### src/rtl/aes_pkg.sv
// Shared types for the aes_core request scheduler.
package aes_pkg;

  typedef logic [127:0] block_t;

  typedef enum logic [1:0] {
    IDLE,
    LOAD,
    WAIT,
    RESP
  } arb_state_t;

endpackage

### src/rtl/rr_arbiter.sv
// Combinational round-robin grant: first requester at or after ptr, wrapping at NREQ-1.
module rr_arbiter #(
  parameter int NREQ  = 4,
  parameter int IDX_W = $clog2(NREQ)
) (
  input  logic [NREQ-1:0]  req,
  input  logic [IDX_W-1:0] ptr,
  output logic [NREQ-1:0]  gnt,
  output logic [IDX_W-1:0] idx
);

  localparam logic [IDX_W-1:0] IDX_LAST = IDX_W'(NREQ - 1);

  logic [IDX_W-1:0] cand;
  logic             found;

  always_comb begin
    gnt   = '0;
    idx   = '0;
    found = 1'b0;
    cand  = ptr;
    for (int k = 0; k < NREQ; k++) begin
      if (!found && req[cand]) begin
        found     = 1'b1;
        gnt[cand] = 1'b1;
        idx       = cand;
      end
      // Explicit wrap so non-power-of-two NREQ never walks past the last requester.
      cand = (cand == IDX_LAST) ? '0 : cand + 1'b1;
    end
  end

endmodule

### src/rtl/aes_core_arb.sv
// Shares one aes_core among NREQ requesters: round-robin accept, load pulse,
// wait for done (with watchdog abort), then return the cyphertext on a valid/ready channel.
module aes_core_arb
  import aes_pkg::*;
#(
  parameter int NREQ     = 4,
  parameter int LOAD_CYC = 2,
  parameter int TIMEOUT  = 64
) (
  input  logic              clk,
  input  logic              reset,
  input  logic [NREQ-1:0]   req_valid,
  output logic [NREQ-1:0]   req_ready,
  input  logic [NREQ*128-1:0] req_key,
  input  logic [NREQ*128-1:0] req_pt,
  output logic [NREQ-1:0]   rsp_valid,
  input  logic [NREQ-1:0]   rsp_ready,
  output logic [127:0]      rsp_ct,
  output logic              rsp_err,
  output logic              core_load,
  output logic [127:0]      core_key,
  output logic [127:0]      core_pt,
  input  logic              core_done,
  input  logic [127:0]      core_ct,
  output logic              busy
);

  localparam int IDX_W = $clog2(NREQ);
  localparam int LC_W  = $clog2(LOAD_CYC + 1);
  localparam int WD_W  = $clog2(TIMEOUT);

  localparam logic [IDX_W-1:0] IDX_LAST  = IDX_W'(NREQ - 1);
  localparam logic [LC_W-1:0]  LOAD_LAST = LC_W'(LOAD_CYC - 1);
  localparam logic [WD_W-1:0]  WD_LAST   = WD_W'(TIMEOUT - 1);

  arb_state_t       state_q, state_d;
  logic [IDX_W-1:0] rr_q, rr_d;
  logic [IDX_W-1:0] owner_q, owner_d;
  block_t           key_q, key_d;
  block_t           pt_q, pt_d;
  block_t           ct_q, ct_d;
  logic             err_q, err_d;
  logic [LC_W-1:0]  load_cnt_q, load_cnt_d;
  logic [WD_W-1:0]  wd_cnt_q, wd_cnt_d;

  logic [NREQ-1:0]  gnt;
  logic [IDX_W-1:0] gnt_idx;
  logic             accept;

  rr_arbiter #(
    .NREQ  (NREQ),
    .IDX_W (IDX_W)
  ) u_rr (
    .req (req_valid),
    .ptr (rr_q),
    .gnt (gnt),
    .idx (gnt_idx)
  );

  // Any valid request yields a grant, so the handshake is simply "IDLE and something valid".
  assign accept = (state_q == IDLE) && (|req_valid);

  always_ff @(posedge clk) begin
    if (!reset) state_q <= IDLE;
    else        state_q <= state_d;
  end

  always_comb begin
    state_d = state_q;
    case (state_q)
      IDLE:    if (accept) state_d = LOAD;
      LOAD:    if (load_cnt_q == LOAD_LAST) state_d = WAIT;
      WAIT:    if (core_done || (wd_cnt_q == WD_LAST)) state_d = RESP;
      RESP:    if (rsp_ready[owner_q]) state_d = IDLE;
      default: state_d = IDLE;
    endcase
  end

  always_comb begin
    rr_d       = rr_q;
    owner_d    = owner_q;
    key_d      = key_q;
    pt_d       = pt_q;
    ct_d       = ct_q;
    err_d      = err_q;
    load_cnt_d = load_cnt_q;
    wd_cnt_d   = wd_cnt_q;
    case (state_q)
      IDLE: begin
        if (accept) begin
          owner_d    = gnt_idx;
          key_d      = req_key[128*gnt_idx +: 128];
          pt_d       = req_pt[128*gnt_idx +: 128];
          load_cnt_d = '0;
        end
      end
      LOAD: begin
        load_cnt_d = load_cnt_q + 1'b1;
        wd_cnt_d   = '0;
      end
      WAIT: begin
        // Done is checked first so a coincident timeout still returns real data.
        if (core_done) begin
          ct_d  = core_ct;
          err_d = 1'b0;
        end else if (wd_cnt_q == WD_LAST) begin
          ct_d  = '0;
          err_d = 1'b1;
        end else begin
          wd_cnt_d = wd_cnt_q + 1'b1;
        end
      end
      RESP: begin
        if (rsp_ready[owner_q]) rr_d = (owner_q == IDX_LAST) ? '0 : owner_q + 1'b1;
      end
      default: ;
    endcase
  end

  always_ff @(posedge clk) begin
    if (!reset) begin
      rr_q       <= '0;
      owner_q    <= '0;
      key_q      <= '0;
      pt_q       <= '0;
      ct_q       <= '0;
      err_q      <= 1'b0;
      load_cnt_q <= '0;
      wd_cnt_q   <= '0;
    end else begin
      rr_q       <= rr_d;
      owner_q    <= owner_d;
      key_q      <= key_d;
      pt_q       <= pt_d;
      ct_q       <= ct_d;
      err_q      <= err_d;
      load_cnt_q <= load_cnt_d;
      wd_cnt_q   <= wd_cnt_d;
    end
  end

  always_comb begin
    req_ready = '0;
    rsp_valid = '0;
    core_load = 1'b0;
    busy      = (state_q != IDLE);
    case (state_q)
      IDLE:    if (reset) req_ready = gnt;
      LOAD:    core_load = 1'b1;
      RESP:    rsp_valid[owner_q] = 1'b1;
      default: ;
    endcase
  end

  assign core_key = key_q;
  assign core_pt  = pt_q;
  assign rsp_ct   = ct_q;
  assign rsp_err  = err_q;

endmodule

### config.mk
export PLATFORM = ihp-sg13g2
export DESIGN_NAME = aes_core_arb
export DESIGN_NICKNAME = d
export VERILOG_FILES = /design/src/rtl/aes_pkg.sv /design/src/rtl/rr_arbiter.sv /design/src/rtl/aes_core_arb.sv
export SDC_FILE = /design/constraint.sdc
export NUM_CORES = 1
export LEC_CHECK = 0
export ABC_AREA = 1
export BUFFER_PORTS_ARGS = -buffer_cell sg13g2_buf_2
export CORE_AREA = 20 20 508 511
export DETAILED_ROUTE_END_ITERATION = 10
export DIE_AREA = 0 0 528 531
export GPL_TIMING_DRIVEN = 0
export PLACE_DENSITY_LB_ADDON = 0.25
export SETUP_SLACK_MARGIN = 0.2
export SLEW_MARGIN = 25
export SYNTH_ARGS = -nofsm -noshare
export SYNTH_HDL_FRONTEND = slang
export SYNTH_HIERARCHICAL = 1
export SYNTH_SLANG_ARGS = --single-unit
### constraint.sdc
create_clock -name clk -period 2.95 [get_ports clk]
set_clock_uncertainty 0.1 [all_clocks]
set_input_delay 0.885 -clock clk [delete_from_list [all_inputs] [get_ports clk]]
set_output_delay 0.885 -clock clk [all_outputs]
set_load 0.03 [all_outputs]
==> metrics.md, run 1 <==
| Metric | Value |
|---|---|
| PD cells | `313.1 nW/um^2` |
| Routed Antenna Nets | `0` |
| HPWL Detailed | `241,500 um` |
| Inst Count DP | `5,244` |
| Well Taps | `0` |
| Min-delay src | `rsp_err$_SDFFE_PN0P_` |
| Fin. max-slew vios | `0` |
| WL Metal4 | `9765 um` |
| Worst-Skew Late Latency | `0.32 ns` |
| Setup TNS | `0 ns` |
| CP Max Fanout | `3` |
| RSZ-0062 raised after global routing | `true` |
| Synth Register Bits | `399` |
| PortBufs | `1,556` |
| Core Footprint | `237,800 um^2` |
| Max-cap viol count | `0` |
| Main area contributors after synthesis | `dfrbpq_1, a21oi_1, mux2_1, o21ai_1, a22oi_1` |
| Area delta synth->final | `49.44%` |
| Clock Tree Buf Depth | `3` |
| Clock input transition at the sequential cells of the worst setup and hold paths | `0.03 ns` |
| CP Cell Sequence | `buf_16 > nand2_2 > buf_1 > buf_1 > buf_1 > buf_1 > buf_1 > buf_1 > buf_1 > nand2_1 > nand2_1 > nand2_1 > nor2b_2 > buf_8` |
| Grt ovf | `0` |
| Hold Slack | `0.1884 ns` |
| Non-Filler Instances | `5,338` |
| Chip height | `531 um` |
| Worst path bufs/invs | `9` |
| Total track usage | `11.91%` |
| Synth cell types | `29` |
| Slew @ Worst Pin | `0.7437 ns` |
| Final wirelength | `270,900 um` |
| Worst path max stage delay | `0.12 ns` |
| DRT iter0 DRCs | `2,233` |
| Reg2reg start | `rr_q[0]$_SDFFE_PN0P_` |
| Leading area contributor after synthesis | `dfrbpq_1` |
| Routed wl Metal3 | `139,200 um` |
| Required @ worst endpoint | `1.97 ns` |
| CTS H-tree depth | `3` |
| Synth Cell Area | `46,780 um^2` |
| Post-synthesis mux area share | `9.931%` |
| Largest net degree at the start of global routing | `11` |
| Share of the synthesized area in the top cell type | `41.79%` |
| CTS tree | `done` |
| Row cnt | `129` |
| R2R cell count | `17` |
| Largest family of logic cells by synthesized area | `compound AO/OA/AOI/OAI gates` |
| CP delay by family, top | `buffers and inverters` |
| Root Buffer | `buf_16` |
| Die area | `280,400 um^2` |
| Yosys Warn Count | `4` |
| Initial antenna violation count | `27` |
| 1st-pass router iterations | `5` |
| Metal2 Wirelength | `121,400 um` |
| Layout fillers | `16,450` |
| Hold depth | `2` |
| Worst path most repeated cell | `buf_1` |
| Simple-Gate Fraction of Synth Area | `11.54%` |
| Avg Cell Area, Syn | `15.43 um^2` |
| R2R Path End | `core_pt[41]$_SDFFE_PN0P_` |
| RD Place Congestion | `0.7070` |
| Final Hold Fails | `0` |
| WL per Instance | `50.76 um` |
| Outcome | `finished, final reports clean` |
| Commonest non-fill, non-tap cell in the layout | `buf_2` |
| Mapped Cells | `3,032` |
| Max Freq | `359.4 MHz` |
| DIE WIDTH | `528 um` |
| HP Class | `reg -> reg` |
| Final Cycle Share | `94.32%` |
| Initial core utilization | `19.67%` |
| XOR/XNOR share of the synthesized area | `0.03103%` |
| Compound-gate portion of the synthesized area | `25.58%` |
| Static Leak | `10,860 nW` |
| CP max stage cell | `nor2b_2` |
| Vias in the first global route | `31,500` |
| Min cycle time layout | `2.782 ns` |
| FF-to-FF setup slack | `0.40 ns` |
| Proportion of layout cells with a drive suffix above 1 | `40.18%` |
| Min-Delay Endpoint | `rsp_err$_SDFFE_PN0P_` |
| Final #Nets | `6,494` |
| Final setup violation count | `0` |
| First-pass GRT wire length | `341,300 um` |
| I/O pin cnt | `1,558` |
| Sequential share of the synthesized area | `41.79%` |
| Max-Slew Margin vs Limit | `70.34%` |
| Vias per std cell | `5.778` |
| Max-fanout violation count | `0` |
| WS Path Type | `in -> out` |
| DR vias | `30,840` |
| Startpoint class of the critical path | `primary input` |
| Clock sink count | `399` |
| Worst vdd ir | `6.161 mV` |
| Worst Path Arrival | `1.80 ns` |
| Post-route DRC | `0` |
| Total CTS buffers | `59` |
| Post-CTS Hold Fix Bufs | `0` |
| Most frequent cells in the layout | `buf_2, a21oi_1, tiehi, dfrbpq_1, buf_1` |
| Critical path endpoint category | `primary output` |
==> stage by stage <==
step                      instance area, um^2  setup slack, ns  util, %  total power, mW
after global routing                    69910          0.08377    29.40            22.78
after global placement                  63790          -0.9050    26.82            16.13
final                                   69910           0.1677    29.40            21.89
after CTS                               69360           0.1912    29.17            21.78
after detailed placement                65660           -1.132    27.61            16.53
after floorplan                         49670           0.2979        -            12.84
==> cell type report <==
type	count	area (um^2)	area share, %
plain buffers	281	3988	5.704
inverters	281	1550	2.216
clock buffers	65	2948	4.217
clock inverters	1	5.443	0.007786
tie cells	399	2896	4.142
multi-input cells	2070	22190	31.75
flip-flops and latches	399	19550	27.96
repair buffers	1840	16770	23.99
diodes	2	10.89	0.01557
==> logic make-up after synthesis <==
family                    after synthesis
and+or+nand+nor                       612
AOI/OAI and AO/OA                    1201
buffers and inverters                 562
muxes                                 256
other                                   1
DFF                                   399
xor gates and xnor gates                1
==> per-layer routing <==
layer | up-vias | share of wire, % | track usage, %
Metal1 | 14970 | - | -
Metal3 | 975 | 51 | 22.15
Metal4 | 63 | 3.6 | 0.2863
Metal5 | - | 0.23 | 0
Metal2 | 14840 | 45 | 25.45
==> cells in the mapped netlist <==
cell and n:
inv_2 3, nand2_1 203, nor2_2 4, xnor2_1 1, nor3_2 1, nor2b_2 3
or2_1 2, a22oi_1 233, nor2_1 14, buf_16 14, inv_1 276, tiehi 1
a21oi_1 558, nor2b_1 11, nand2b_1 234, nand3_1 16, nor3_1 8, and3_1 1
mux2_1 256, buf_4 35, nor4_1 1, buf_2 60, buf_1 128, nand2_2 114
dfrbpq_1 399, a21oi_2 120, o21ai_1 290, inv_4 2, buf_8 44
==> worst reg2reg max path, stage by stage (launching register included) <==
cell and delay [ns]:
dfrbpq_2 0.21, buf_1 0.15, inv_4 0.07, nand2_1 0.07, nand2_1 0.08, nand2_2 0.05, nand2_2 0.09, nor2b_2 0.09
nand3_1 0.12, nand2_2 0.06, or2_2 0.13, buf_8 0.11, buf_2 0.19, buf_1 0.16, buf_1 0.28, mux2_1 0.26
a22oi_1 0.11, a21oi_1 0.08
==> worst max path at each step <==
stage / startpoint / to / slack (ns) / cells after the start
floorplan: req_valid[2] / req_ready[3] / 0.30 / 10
global placement: req_valid[2] / core_pt[113]$_SDFFE_PN0P_ / -0.91 / 15
detailed placement: req_valid[0] / core_key[3]$_SDFFE_PN0P_ / -1.13 / 17
CTS: rr_q[0]$_SDFFE_PN0P_ / req_ready[3] / 0.19 / 12
global route: req_valid[3] / req_ready[2] / 0.08 / 11
finish: req_valid[3] / req_ready[3] / 0.17 / 14
==> where the power goes <==
group          internal [mW]  total, mW  switching, mW
sequential              8.49       8.82          0.331
combinational           3.07       7.98           4.90
clock                   3.20       5.09           1.88
total                   14.8       21.9           7.11
==> sequential cells by signal, summed over array words and instances, names as in the netlist <==
signal / flops
rsp_err: 1
wd_cnt_q: 6
rr_q: 2
core_key: 128
rsp_ct: 128
owner_q: 2
load_cnt_q: 2
state_q: 2
core_pt: 128
==> repair_timing <==
action                                  4_1_cts  5_1_grt
endpoints found under the setup margin      258      221
resized for setup                           135       81
pin swaps                                    22       22
setup buffers                                15        6
Note: power is estimated with default switching activity, not from simulation.
==> run 2, diff against run 1 <==
- SETUP_SLACK_MARGIN: 0.2 -> 0.4
==> run 2 against run 1 <==
The flow now finishes with violations (fanout limit); design area rose by 11%; wire length rose by 2.1%; largest cell class is now non-clock buffers; sequential share of layout area fell by 2.8 points; worst setup slack got worse by 0.020 ns.
==> metrics.md, run 2 (same netlist as run 1, synthesis figures left out) <==
| Metric | Value |
|---|---|
| Outcome | `finished with violations` |
| Failing checks | `fanout limit` |
| Startpoint class of the critical path | `primary input` |
| I/O pin cnt | `1,558 (unchanged)` |
| Reg power frac | `36.2% (-4.1 points)` |
| CTS tree | `done` |
| Min cycle time layout | `2.802 ns (+0.02010 ns)` |
| Clk network pwr share | `21.0% (-2.2 points)` |
| Commonest non-fill, non-tap cell in the layout | `buf_2` |
| Final setup violation count | `0 (unchanged)` |
| Layout fillers | `15,930 (-3.1%)` |
| Initial antenna violation count | `31 (+15%)` |
| Initial core utilization | `19.67% (unchanged)` |
| Min-delay src | `rsp_err$_SDFFE_PN0P_` |
| P_int | `16.71 mW (+13%)` |
| HPWL Detailed | `243,200 um (+0.70%)` |
| Die area | `280,400 um^2 (unchanged)` |
| Critical path endpoint category | `primary output` |
| 1st-pass router iterations | `4 (-1)` |
| Hold depth | `2 (unchanged)` |
| HP Class | `reg -> reg` |
| Clock sink count | `399 (unchanged)` |
| P_sw | `7.647 mW (+7.5%)` |
| Worst Path Arrival | `1.82 ns (+0.02 ns)` |
| Root Buffer | `buf_16` |
| Area delta synth->final | `65.94%` |
| Clock Tree Buf Depth | `3 (unchanged)` |
| Proportion of layout cells with a drive suffix above 1 | `44.97% (+4.8 points)` |
| Critical Path Source | `req_valid[1]` |
| Vias in the first global route | `32,240 (+2.3%)` |
| First-pass GRT wire length | `347,000 um (+1.7%)` |
| Total track usage | `12.08% (+0.17 points)` |
| Routed wl Metal3 | `138,800 um (-0.23%)` |
| Core Footprint | `237,800 um^2 (unchanged)` |
| Chip height | `531 um (unchanged)` |
| Post-route DRC | `0 (unchanged)` |
| Setup TNS | `0 ns (unchanged)` |
| CTS H-tree depth | `3 (unchanged)` |
| Worst-Skew Late Latency | `0.32 ns (about the same)` |
| R2R cell count | `19 (+2)` |
| Final wirelength | `276,600 um (+2.1%)` |
| Switching Fraction | `31.39% (-1.1 points)` |
| Max-cap viol count | `0 (unchanged)` |
| Well Taps | `0 (unchanged)` |
| Vias per std cell | `5.840 (+1.1%)` |
| Reg2reg start | `rr_q[0]$_SDFFE_PN0P_` |
| DRT iter0 DRCs | `2,525 (+13%)` |
| Final #Nets | `6,593 (+1.5%)` |
| CP Max Fanout | `4 (+1)` |
| Total CTS buffers | `59 (unchanged)` |
| DIE WIDTH | `528 um (unchanged)` |
| DR vias | `31,810 (+3.1%)` |
| Worst vdd ir | `10.35 mV (+68%)` |
| Grt ovf | `0 (unchanged)` |
| Fin. max-slew vios | `0 (unchanged)` |
| Most frequent cells in the layout | `buf_2, a21oi_1, tiehi, dfrbpq_1, o21ai_1` |
| Fin worst setup slack | `0.1476 ns (-0.02010 ns)` |
| RD Place Congestion | `0.7128 (+0.82%)` |
| WS Path Type | `in -> out` |
| Pre-CTS setup slack | `-1.062 ns (+0.06984 ns)` |
| PortBufs | `1,556 (unchanged)` |
| Routed Antenna Nets | `0 (unchanged)` |
| Max Freq | `356.8 MHz (-0.72%)` |
| Row cnt | `129 (unchanged)` |
| Max-Slew Margin vs Limit | `70.97% (+0.63 points)` |
| PD cells | `313.9 nW/um^2 (+0.24%)` |
| Metal2 Wirelength | `125,900 um (+3.7%)` |
| RSZ-0062 raised after global routing | `true` |
| Logic pwr share | `42.8% (+6.3 points)` |
| Slew @ Worst Pin | `0.7279 ns (-0.01574 ns)` |
| Max-fanout violation count | `1 (+1)` |
| Final Cycle Share | `95.00% (+0.68 points)` |
| Final Hold Fails | `0 (unchanged)` |
| Top sig layer | `Metal5` |
| WL per Instance | `50.77 um (about the same)` |
| Static Leak | `10,620 nW (-2.3%)` |
| Clock input transition at the sequential cells of the worst setup and hold paths | `0.03 ns (about the same)` |
| WL Metal4 | `11,380 um (+16%)` |
| Required @ worst endpoint | `1.97 ns (about the same)` |
| Largest net degree at the start of global routing | `11 (unchanged)` |
## run 2: cell count changes in the layout (fill, tap and decap cells not counted), moves of 47 or more
| cell | change |
|---|---|
| buf_16 | +134 |
| a21oi_1 | -123 |
| a21oi_2 | +123 |
| buf_8 | +72 |
| buf_1 | -63 |
| buf_2 | -47 |
## run 2: area by class of cell
class                      count  area, um^2  area share [%]
inverter                     281        1562           2.012
buffer                       281        6249           8.050
tie                          399        2896           3.730
timing repair buffer        1939       21450           27.63
antenna                       12       65.32         0.08414
clock buffer                  65        2948           3.798
multi-input combinational   2070       22910           29.51
sequential                   399       19550           25.18
clock inverter                 1       5.443        0.007012
## run 2: power groups by stage
stage / registers, mW / logic, mW / clock network, mW
2_1_floorplan: 9.57 / 3.27 / 0
3_3_place_gp: 8.85 / 7.31 / 0
3_5_place_dp: 8.88 / 7.69 / 0
4_1_cts: 8.83 / 8.04 / 5.15
5_1_grt: 8.89 / 11.0 / 5.36
6_report: 8.83 / 10.4 / 5.11
## run 2: routing by layer
layer,vias up,global-route usage (%)
Metal5,-,0
Metal4,58,0.4029
Metal3,1141,21.93
Metal2,15420,26.35
Metal1,15190,-
## run 2: metrics by stage
stage	hold WS [ns]	util [%]	cell area [um^2]	cells	power (mW)
4_1_cts	0.1973	29.40	69920	5337	22.02
6_report	0.1930	32.64	77630	5447	24.36
3_5_place_dp	0.1885	27.63	65700	5246	16.57
5_1_grt	0.2105	32.63	77590	5440	25.27
2_1_floorplan	0.1641	-	49690	3430	12.85
3_3_place_gp	0.1850	26.83	63810	4986	16.16
## run 2: final timing paths
path,slack [ns],endpoint
worst max-delay path,0.15,req_ready[1]
worst min-delay path,0.19,rsp_err$_SDFFE_PN0P_
worst max register to register,0.27,core_pt[94]$_SDFFE_PN0P_
worst min register to register,0.19,rsp_err$_SDFFE_PN0P_
## run 2: critical path: stages
cell	delay (ns)
buf_8	0.06
nand2_2	0.03
nand2_2	0.06
nand2_2	0.04
nand2_2	0.09
nor2b_2	0.10
nand3_1	0.12
nand2_2	0.08
nand2_1	0.08
nand2_2	0.05
nor2b_2	0.11
buf_8	0.10
## run 2: timing repair
action | 4_1_cts | 5_1_grt
hold buffers | 0 | 0
setup buffers | 25 | 95
resized for setup | 217 | 704
pin swaps | 33 | 223
gates cloned | 0 | 0
setup endpoints to repair | 261 | 255
==> run 3, diff against run 2 <==
- clock period: 2.95 -> 2.72 ns (I/O delays scaled with it)
==> run 3 against run 2 <==
The run now ends clean; die area is the same; worst setup slack lost 0.064 ns; core utilization shrank 1.4 points; wire length shrank 0.74%; hold slack lost 0.0033 ns; largest power group unchanged.
==> metrics.md, run 3 (same netlist as run 1, synthesis figures left out) <==
| Metric | Value |
|---|---|
| Outcome | `finished, final reports clean` |
| WL Metal4 | `11,790 um (+3.7%)` |
| Worst-Skew Late Latency | `0.32 ns (about the same)` |
| GRT Max-Usage Layer | `Metal2` |
| PD cells | `340.7 nW/um^2 (+8.6%)` |
| Clock input transition at the sequential cells of the worst setup and hold paths | `0.03 ns (about the same)` |
| Min-Delay Endpoint | `rsp_err$_SDFFE_PN0P_` |
| First-pass GRT wire length | `346,100 um (-0.26%)` |
| Total CTS buffers | `59 (unchanged)` |
| Initial core utilization | `19.67% (unchanged)` |
| CTS tree | `done` |
| Most frequent cells in the layout | `buf_2, a21oi_1, tiehi, dfrbpq_1, o21ai_1` |
| R2R cell count | `19 (unchanged)` |
| R2R Path End | `core_pt[96]$_SDFFE_PN0P_` |
| PortBufs | `1,556 (unchanged)` |
| Slew @ Worst Pin | `0.7054 ns (-0.02253 ns)` |
| Pre-CTS setup slack | `-1.305 ns (-0.2429 ns)` |
| Proportion of layout cells with a drive suffix above 1 | `42.73% (-2.2 points)` |
| Routed wl Metal3 | `137,600 um (-0.93%)` |
| Well Taps | `0 (unchanged)` |
| Worst Path Arrival | `1.72 ns (-0.10 ns)` |
| Min-delay src | `rsp_err$_SDFFE_PN0P_` |
| Root Buffer | `buf_16` |
| Metal2 Usage GRT | `26.22% (-0.13 points)` |
| Vias in the first global route | `31,950 (-0.91%)` |
| Reg2reg start | `rr_q[0]$_SDFFE_PN0P_` |
| Max-cap viol count | `0 (unchanged)` |
| DR vias | `31,330 (-1.5%)` |
| I/O pin cnt | `1,558 (unchanged)` |
| Fin. max-slew vios | `0 (unchanged)` |
| Critical path endpoint category | `primary output` |
| Clock sink count | `399 (unchanged)` |
| Worst vdd ir | `5.056 mV (-51%)` |
| Die area | `280,400 um^2 (unchanged)` |
| Final Hold Fails | `0 (unchanged)` |
| Max Freq | `379.3 MHz` |
| Metal2 Wirelength | `124,700 um (-1.0%)` |
| Vias per std cell | `5.800 (-0.69%)` |
| Static Leak | `10,710 nW (+0.91%)` |
| HP Class | `reg -> reg` |
| Core Footprint | `237,800 um^2 (unchanged)` |
| Startpoint class of the critical path | `primary input` |
| WL per Instance | `50.82 um (about the same)` |
| CP max stage cell | `nor2b_2` |
| Initial antenna violation count | `26 (-16%)` |
| Post-CTS Hold Fix Bufs | `0 (unchanged)` |
| CTS H-tree depth | `3 (unchanged)` |
| Area delta synth->final | `58.73%` |
| GR Util Metal3 | `21.85% (-0.085 points)` |
| Utilization of the core after routing | `31.23% (-1.4 points)` |
| Final wirelength | `274,500 um (-0.74%)` |
| Final #Nets | `6,555 (-0.58%)` |
| RSZ-0062 raised after global routing | `true` |
| DIE WIDTH | `528 um (unchanged)` |
| WS Path Type | `in -> out` |
| Required @ worst endpoint | `1.80 ns (-0.17 ns)` |
| 1st-pass router iterations | `5 (+1)` |
| Post-route DRC | `0 (unchanged)` |
| FF-to-FF setup slack | `0.28 ns (about the same)` |
| Final setup violation count | `0 (unchanged)` |
| Hold depth | `2 (unchanged)` |
| Min cycle time layout | `2.637 ns` |
| DRT iter0 DRCs | `2,027 (-20%)` |
| Clock Tree Buf Depth | `3 (unchanged)` |
| Max-fanout violation count | `0 (-1)` |
| Hold Slack | `0.1897 ns (-0.003290 ns)` |
| Total track usage | `12.06% (-0.016 points)` |
| HPWL Detailed | `243,000 um (about the same)` |
| CP Cell Sequence | `buf_8 > nand2_2 > nand2_2 > nor2_2 > nor2b_2 > buf_1 > nand3_1 > nand2_1 > nand2_1 > nand2_1 > nor2b_2 > buf_8` |
| Worst path most repeated cell | `nand2_1` |
| Pwr Total | `25.30 mW (+3.8%)` |
| RD Place Congestion | `0.7099 (-0.41%)` |
| Fin worst setup slack | `0.08337 ns (-0.06419 ns)` |
| Inst Count DP | `5,246 (unchanged)` |
| Max-Slew Margin vs Limit | `71.87% (+0.90 points)` |
| CP Max Fanout | `3 (-1)` |
| Commonest non-fill, non-tap cell in the layout | `buf_2` |
| Row cnt | `129 (unchanged)` |
| Grt ovf | `0 (unchanged)` |
| Routed Antenna Nets | `0 (unchanged)` |
| Metal4 GRT Util | `0.5696% (+0.17 points)` |
| Largest net degree at the start of global routing | `11 (unchanged)` |
| Worst path max stage delay | `0.14 ns (+0.02 ns)` |
| Final Cycle Share | `96.93%` |
| Chip height | `531 um (unchanged)` |
| Non-Filler Instances | `5,402 (-0.83%)` |
## run 3: cell types whose count changed in the layout (fill, tap and decap cells not counted), sizes merged
cell	delta
buf	-38
antennanp	-7
## run 3: routing by layer
layer	vias up	share of wire, %
Metal2	15070	45
Metal4	54	4.3
Metal5	-	0.17
Metal1	15100	-
Metal3	1105	50
## run 3: critical path: cells and delay by family
kind                   cells  cell delay (ns)
buffers and inverters      3             0.25
and+or+nand+nor            9             0.64
## run 3: timing repair
item	in CTS	in global routing
endpoints found under the setup margin	263	272
gates resized for setup	511	129
setup buffers	56	26
pin swaps	135	70
## run 3: power by group
part / total (mW) / internal [mW] / switching (mW)
registers: 9.57 / 9.21 / 0.366
clock network: 5.52 / 3.47 / 2.04
logic: 10.2 / 4.56 / 5.64
## run 3: how the worst max path moves through the flow
stage            startpoint                   endpoint  slack, ns  cells past startpoint
6_report       req_valid[1]               req_ready[2]       0.08                     12
5_1_grt        req_valid[1]               req_ready[2]      0.002                     12
4_1_cts        req_valid[0]               req_ready[1]       0.11                     11
3_5_place_dp   req_valid[3]  core_pt[105]$_SDFFE_PN0P_      -1.30                     17
3_3_place_gp   req_valid[0]  core_pt[108]$_SDFFE_PN0P_      -0.81                     15
2_1_floorplan  req_valid[3]               req_ready[1]       0.32                      9
## run 3: layout make-up
type / count / area, um^2
diodes: 5 / 27.22
clock buffers: 65 / 2948
flip-flops and latches: 399 / 19550
multi-input cells: 2070 / 22260
inverters: 281 / 1569
plain buffers: 281 / 5271
clock inverters: 1 / 5.443
fillers: 16220 / 163500
repair buffers: 1901 / 19720
tie cells: 399 / 2896
## run 3: stage by stage
step	setup TNS [ns]	area, um^2
after global routing	0	74240
final	0	74260
after floorplan	0	49710
after global placement	-92.47	63830
after CTS	0	72820
after detailed placement	-235.19	65720
